## config.mk

```make
export PLATFORM = ihp-sg13g2
export DESIGN_NAME = softmax_stream_p
export DESIGN_NICKNAME = d
export VERILOG_FILES = /design/src/rtl/softmax_stream_p.sv
export SDC_FILE = /design/constraint.sdc
export NUM_CORES = 2
export LEC_CHECK = 0
export ABC_AREA = 1
export BUFFER_PORTS_ARGS = -buffer_cell sg13g2_buf_2
export CAP_MARGIN = 20
export CORE_ASPECT_RATIO = 1.5
export CORE_MARGIN = 20
export CORE_UTILIZATION = 60
export CTS_BUF_LIST = sg13g2_buf_16
export DETAILED_ROUTE_END_ITERATION = 7
export PLACE_DENSITY_LB_ADDON = 0.15
export SETUP_SLACK_MARGIN = 0.3
export SYNTH_ARGS = -nofsm -noshare
export SYNTH_HDL_FRONTEND = slang
export SYNTH_SLANG_ARGS = --single-unit
```

## constraint.sdc

```tcl
create_clock -name clk -period 6.3 [get_ports clk]
set_input_delay 0 -clock clk [delete_from_list [all_inputs] [get_ports clk]]
set_output_delay 0 -clock clk [all_outputs]
set_load 0.03 [all_outputs]
```

## src/rtl/softmax_stream_p.sv

```systemverilog
// softmax_stream_p: row-buffered base-2 integer softmax.
// A row of N beats is buffered while its signed max is tracked; the buffer is
// then swept once to accumulate S = sum(2^(E_W-1) >> (M - x)). A restoring
// divide forms R = floor(2^K / S), and a second sweep emits
// p = min((e * R) >> E_W, 2^OUT_W - 1) per element with ready/valid backpressure.
module softmax_stream_p #(
  parameter int LANES         = 8,
  parameter int IN_W          = 8,
  parameter int OUT_W         = 8,
  parameter int E_W           = 16,
  parameter int MAX_ROW_BEATS = 32
) (
  input  logic                              clk,
  input  logic                              rst,
  input  logic [$clog2(MAX_ROW_BEATS):0]    row_beats,
  input  logic [LANES*IN_W-1:0]             input_bar,
  input  logic                              bar_valid,
  output logic                              bar_ready,
  output logic [LANES*OUT_W-1:0]            output_bar,
  output logic                              output_valid,
  input  logic                              output_ready,
  output logic                              output_last,
  output logic                              busy
);

  localparam int N_MAX = LANES * MAX_ROW_BEATS;
  localparam int S_W   = E_W + $clog2(N_MAX);
  localparam int K     = OUT_W + E_W;
  localparam int R_W   = OUT_W + 2;
  localparam int CNT_W = $clog2(MAX_ROW_BEATS) + 1;
  localparam int IDX_W = (MAX_ROW_BEATS > 1) ? $clog2(MAX_ROW_BEATS) : 1;
  localparam int DC_W  = $clog2(K) + 1;
  localparam int D_W   = IN_W + 1;
  localparam int P_W   = E_W + R_W;

  localparam logic [CNT_W-1:0] MAX_N   = CNT_W'(MAX_ROW_BEATS);
  localparam logic [CNT_W-1:0] CNT_ONE = CNT_W'(1);
  localparam logic [DC_W-1:0]  K_LAST  = DC_W'(K - 1);
  localparam logic [D_W-1:0]   D_LIM   = D_W'(E_W);
  localparam logic [E_W-1:0]   E_ONE   = {1'b1, {(E_W-1){1'b0}}};
  localparam logic [P_W-1:0]   P_MAX   = P_W'((1 << OUT_W) - 1);

  typedef enum logic [2:0] {IDLE, LOAD, SUM, DIV, OUT} state_t;

  // e = 2^(E_W-1) >> (m - x), zero once the shift empties the word
  function automatic logic [E_W-1:0] exp2_e(input logic signed [IN_W-1:0] m,
                                            input logic signed [IN_W-1:0] x);
    logic [D_W-1:0] d;
    d = {m[IN_W-1], m} - {x[IN_W-1], x};
    exp2_e = (d < D_LIM) ? (E_ONE >> d) : '0;
  endfunction

  function automatic logic signed [IN_W-1:0] beat_max(input logic [LANES*IN_W-1:0] v);
    logic signed [IN_W-1:0] mx;
    mx = v[IN_W-1:0];
    for (int unsigned i = 1; i < LANES; i++) begin
      if ($signed(v[i*IN_W +: IN_W]) > mx) mx = v[i*IN_W +: IN_W];
    end
    beat_max = mx;
  endfunction

  function automatic logic [S_W-1:0] beat_sum(input logic signed [IN_W-1:0] m,
                                              input logic [LANES*IN_W-1:0] v);
    logic [S_W-1:0] acc;
    acc = '0;
    for (int unsigned i = 0; i < LANES; i++) begin
      acc = acc + S_W'(exp2_e(m, v[i*IN_W +: IN_W]));
    end
    beat_sum = acc;
  endfunction

  function automatic logic [LANES*OUT_W-1:0] beat_prob(input logic signed [IN_W-1:0] m,
                                                       input logic [LANES*IN_W-1:0] v,
                                                       input logic [R_W-1:0] r);
    logic [P_W-1:0] prod;
    logic [P_W-1:0] shifted;
    logic [LANES*OUT_W-1:0] p;
    p = '0;
    for (int unsigned i = 0; i < LANES; i++) begin
      prod    = P_W'(exp2_e(m, v[i*IN_W +: IN_W])) * P_W'(r);
      shifted = prod >> E_W;
      p[i*OUT_W +: OUT_W] = (shifted > P_MAX) ? '1 : shifted[OUT_W-1:0];
    end
    beat_prob = p;
  endfunction

  state_t                   state_q, state_d;
  logic                     bar_ready_q, bar_ready_d;
  logic                     out_valid_q, out_valid_d;
  logic                     out_last_q, out_last_d;
  logic [LANES*OUT_W-1:0]   out_bar_q, out_bar_d;
  logic                     busy_q, busy_d;
  logic [CNT_W-1:0]         n_q, n_d;
  logic [CNT_W-1:0]         wr_cnt_q, wr_cnt_d;
  logic [CNT_W-1:0]         rd_cnt_q, rd_cnt_d;
  logic signed [IN_W-1:0]   max_q, max_d;
  logic [S_W-1:0]           sum_q, sum_d;
  logic [S_W-1:0]           rem_q, rem_d;
  logic [R_W-1:0]           quo_q, quo_d;
  logic [DC_W-1:0]          div_cnt_q, div_cnt_d;

  logic [LANES*IN_W-1:0]    row_mem_q [MAX_ROW_BEATS];
  logic                     buf_we;
  logic [IDX_W-1:0]         buf_widx;
  logic [LANES*IN_W-1:0]    rd_data;
  logic signed [IN_W-1:0]   in_max;
  logic [CNT_W-1:0]         row_n;
  logic                     in_hs;
  logic [S_W:0]             rem_sh;
  logic                     div_ge;

  assign rd_data = row_mem_q[rd_cnt_q[IDX_W-1:0]];
  assign in_max  = beat_max(input_bar);
  assign row_n   = (row_beats == '0 || row_beats > MAX_N) ? MAX_N : row_beats;
  assign in_hs   = bar_valid && bar_ready_q;
  assign rem_sh  = {rem_q, 1'b0};
  assign div_ge  = (rem_sh >= {1'b0, sum_q});

  // Next-state and datapath updates for the load/sum/divide/emit sequence
  always_comb begin
    state_d     = state_q;
    out_valid_d = out_valid_q;
    out_last_d  = out_last_q;
    out_bar_d   = out_bar_q;
    n_d         = n_q;
    wr_cnt_d    = wr_cnt_q;
    rd_cnt_d    = rd_cnt_q;
    max_d       = max_q;
    sum_d       = sum_q;
    rem_d       = rem_q;
    quo_d       = quo_q;
    div_cnt_d   = div_cnt_q;
    buf_we      = 1'b0;
    buf_widx    = wr_cnt_q[IDX_W-1:0];
    unique case (state_q)
      IDLE: begin
        if (in_hs) begin
          buf_we   = 1'b1;
          buf_widx = '0;
          n_d      = row_n;
          max_d    = in_max;
          sum_d    = '0;
          wr_cnt_d = CNT_ONE;
          rd_cnt_d = '0;
          if (row_n == CNT_ONE) begin
            wr_cnt_d = '0;
            state_d  = SUM;
          end else begin
            state_d  = LOAD;
          end
        end
      end
      LOAD: begin
        if (in_hs) begin
          buf_we   = 1'b1;
          wr_cnt_d = wr_cnt_q + CNT_ONE;
          if (in_max > max_q) max_d = in_max;
          if (wr_cnt_q == n_q - CNT_ONE) begin
            wr_cnt_d = '0;
            state_d  = SUM;
          end
        end
      end
      SUM: begin
        sum_d    = sum_q + beat_sum(max_q, rd_data);
        rd_cnt_d = rd_cnt_q + CNT_ONE;
        if (rd_cnt_q == n_q - CNT_ONE) begin
          // Quotient bit K is always 0 (S > 1), so the divide starts with
          // that step already taken: remainder 1, K steps left.
          rd_cnt_d  = '0;
          rem_d     = S_W'(1);
          quo_d     = '0;
          div_cnt_d = '0;
          state_d   = DIV;
        end
      end
      DIV: begin
        rem_d     = div_ge ? S_W'(rem_sh - {1'b0, sum_q}) : S_W'(rem_sh);
        quo_d     = (quo_q << 1) | R_W'(div_ge);
        div_cnt_d = div_cnt_q + DC_W'(1);
        if (div_cnt_q == K_LAST) state_d = OUT;
      end
      OUT: begin
        if (!out_valid_q || output_ready) begin
          if (out_valid_q && out_last_q) begin
            out_valid_d = 1'b0;
            out_last_d  = 1'b0;
            out_bar_d   = '0;
            rd_cnt_d    = '0;
            state_d     = IDLE;
          end else begin
            out_bar_d   = beat_prob(max_q, rd_data, quo_q);
            out_valid_d = 1'b1;
            out_last_d  = (rd_cnt_q == n_q - CNT_ONE);
            rd_cnt_d    = rd_cnt_q + CNT_ONE;
          end
        end
      end
      default: state_d = IDLE;
    endcase
    bar_ready_d = (state_d == IDLE) || (state_d == LOAD);
    busy_d      = (state_d != IDLE);
  end

  // State and registered outputs
  always_ff @(posedge clk) begin
    if (rst) begin
      state_q     <= IDLE;
      bar_ready_q <= 1'b1;
      out_valid_q <= 1'b0;
      out_last_q  <= 1'b0;
      out_bar_q   <= '0;
      busy_q      <= 1'b0;
      n_q         <= '0;
      wr_cnt_q    <= '0;
      rd_cnt_q    <= '0;
      max_q       <= '0;
      sum_q       <= '0;
      rem_q       <= '0;
      quo_q       <= '0;
      div_cnt_q   <= '0;
    end else begin
      state_q     <= state_d;
      bar_ready_q <= bar_ready_d;
      out_valid_q <= out_valid_d;
      out_last_q  <= out_last_d;
      out_bar_q   <= out_bar_d;
      busy_q      <= busy_d;
      n_q         <= n_d;
      wr_cnt_q    <= wr_cnt_d;
      rd_cnt_q    <= rd_cnt_d;
      max_q       <= max_d;
      sum_q       <= sum_d;
      rem_q       <= rem_d;
      quo_q       <= quo_d;
      div_cnt_q   <= div_cnt_d;
    end
  end

  // Single-bank row buffer; contents need no reset
  always_ff @(posedge clk) begin
    if (buf_we) row_mem_q[buf_widx] <= input_bar;
  end

  assign bar_ready    = bar_ready_q;
  assign output_bar   = out_bar_q;
  assign output_valid = out_valid_q;
  assign output_last  = out_last_q;
  assign busy         = busy_q;

endmodule

```

==> results.md <==
- Clock-pin slew on the worst setup and hold paths: 0.03 ns
- PnR worst setup slack: -0.7357 ns
- Height of the die: 783.7 µm
- Routed WL per cell: 30.45 µm
- CTS Root Cell: buf_16
- Status: finished, violations left
- DRT Pass-1 Iters: 5
- Largest net degree at the start of global routing: 9
- Starting Density: 0.6028
- Nets: 18641
- Top cells by area, synth: dfrbpq_1 49%, o21ai_1 11%, nand2_1 9.9%, a21oi_1 5.0%, buf_16 3.9%
- YS warnings: 1
- First-pass GRT wire length: 819.1 mm
- CP max-delay cell: dfrbpq_2
- Total gr overflow: 0
- Setup repair after global routing missed its margin: true
- DR vias/cell: 6.214
- Row cnt: 196
- Final Hold Fails: 0
- CP most frequent cell: buf_1
- Seq cells post-synth: 2214
- Placed wire-length estimate: about 430 mm
- Pins over their fanout limit: 1
- Non-Filler Cell Area, Final: roughly 260000 µm²
- Slew Limit Headroom: 0.5969
- Routed Antenna Nets: 0
- Failing checks: max-fanout violations, negative setup slack
- GPL Wtd Cong: 0.5562
- Ports: 142
- Yosys top cell area share: 0.4903
- Synthesis-to-finish area growth: 19.08%
- Proportion of layout cells with a drive suffix above 1: 0.07496
- Least-Margin Pin Slew: slightly above 1 ns
- TritonCTS clock tree: built
- Vias in the first global route: 106444
- Max-slew violations: 0
- Skew-Pair Late Insertion Delay: between 0.4 and 0.5 ns
- Critical path startpoint category: flip-flop
- Critical path fanouts, max: 8
- Average size of a mapped cell: between 15 and 20 µm²
- Worst clock skew: 0.02002 ns
- Setup-failing EPs final: 12
- Post-synth top cells: 3015 x nand2_1, 2731 x o21ai_1, 2214 x dfrbpq_1
- Hold_ws: 0.1419 ns
- Leak: roughly 8000 nW
- Tmin final: 7.036 ns
- Synth Cell Area: approximately 220000 µm²
- Well Taps: 0
- Die ar.: 419900 µm²
- Worst vdd ir: 0.008054 V
- Seq/Total Area, Yosys: 0.4903
- Tcrit/Tclk final: 1.117
- DR DRC count: 0
- PD cells: 144.2 nW/µm²
- Worst EP arrival: 7.35 ns
- Crit path kind: reg -> reg
- Final Util: 0.7178
- Synth unique cells: 43
- Fmax: approximately 140 MHz
- FILL cells: 17323
- Top-count cell post-synth: nand2_1
- Placed cell area: 240000 µm²
- Port bufs: 141
- Core area: 367000 µm²
- Yosys top cell by area: dfrbpq_1
- Initial DRC Count: just under 10000
- GRT Util Overall: 0.1666
- Max clock buf depth: 4
- Synthesized netlist cell count: 14237
- CP endpoint kind: flip-flop
- Crit-path max cell delay: about 0.21 ns
- Worst hold path type: in -> reg
- Number of buffers created by CTS: 350
- Vias: around 120k
- Synth Flop Type: dfrbpq_1
- Total Wirelength: 566.8 mm
- H-Tree Depth: 6
- Die width: 535.8 µm
- Worst EP required: approximately 6.6 ns
- Clk sinks: between 2000 and 2500
- Total power: 0.03797 W
- Initial antenna violation count: 7
- Max_cap viols: 0
==> state kept, by name, indices dropped and copies added, names as in the netlist, 3 cells and up, named ones only <==
name,cells
state_q,3
row_mem_q,2048
quo_q,10
n_q,6
wr_cnt_q,6
sum_q,24
div_cnt_q,6
rem_q,24
max_q,8
rd_cnt_q,6
output_bar,64
==> final timing paths <==
path	cells after the start	startpoint	slack, ns	to
setup / recovery	69	flip-flop	-0.74	sum_q[3]
hold / removal	3	input_bar[50]	0.14	row_mem_q[22][50]
setup reg to reg	69	flip-flop	-0.74	sum_q[3]
hold reg to reg	2	row_mem_q[31][40]	0.28	row_mem_q[31][40]
==> routing by layer <==
layer,global-route usage,wire length [µm]
Metal5,0.0001040,1071
Metal4,0.02106,59210
Metal3,0.2468,232200
Metal2,0.4164,274300
==> layout by cell type, fill, tap and decap left out, types with 26 or more instances in the layout <==
master	n
nand2_1	2956
o21ai_1	2731
buf_1	2529
tiehi	2214
dfrbpq_1	2211
a21oi_1	1196
inv_1	729
nand3_1	676
nand2b_1	464
buf_16	428
buf_2	365
nor2_1	246
xnor2_1	232
nand2_2	192
a221oi_1	168
a22oi_1	168
buf_8	132
a21o_1	127
nor3_1	119
xor2_1	115
nor2b_1	105
buf_4	79
and2_1	67
dlygate4sd3_1	63
nor2_2	41
a21oi_2	36
nor2b_2	34
nand4_1	31
inv_2	26
==> cell families after synthesis <==
| group | Yosys count | share of synthesized area |
|---|---|---|
| compound gates | 4427 | 0.1895 |
| xor+xnor | 347 | 0.02277 |
| mux | 22 | 0.001829 |
| simple gates | 5014 | 0.1814 |
| flops | 2214 | 0.4903 |
| other cells | 1 | 0.00003281 |
| buf+inv | 2212 | 0.1141 |
==> critical path, delay by kind of cell (launching register included) <==
| kind | cells | cell delay (ns) |
|---|---|---|
| buf+inv | 40 | 3.30 |
| xor+xnor | 7 | 0.97 |
| flops | 1 | 0.21 |
| simple gates | 14 | 1.37 |
| compound gates | 8 | 1.02 |
==> what timing repair did <==
item	in CTS	in global routing
endpoints found under the hold margin	293	0
resized for setup	140	176
setup buffers	251	99
endpoints found under the setup margin	10	27
hold buffers	65	0
pin swaps	63	116
==> power by group <==
part / switching [W] / internal (W)
clock: 0.00455 / 0.00906
sequential: 0.000163 / 0.0195
combinational: 0.00281 / 0.00184
total: 0.00752 / 0.0304
==> stage by stage <==
stage,setup TNS (ns),instances,setup WS (ns)
after floorplan,0,16450,0.7381
after global placement,0,17797,0.06274
after detailed placement,-1.038,17800,-0.2092
after CTS,0,18510,0.1137
after global routing,-12.05,18610,-1.124
final,-4.887,18615,-0.7357
==> cell type report <==
type / count / area [µm²] / area share
diodes: 6 / 32.66 / 0.0001240
multi-input cells: 9810 / 88060 / 0.3343
inverters: 772 / 4391 / 0.01667
tie cells: 2214 / 16070 / 0.06100
clock buffers: 393 / 17830 / 0.06767
repair buffers: 3205 / 28570 / 0.1085
clock inverters: 1 / 7.258 / 0.00002755
flip-flops and latches: 2214 / 108500 / 0.4118
(Power assumes the default switching activity.)
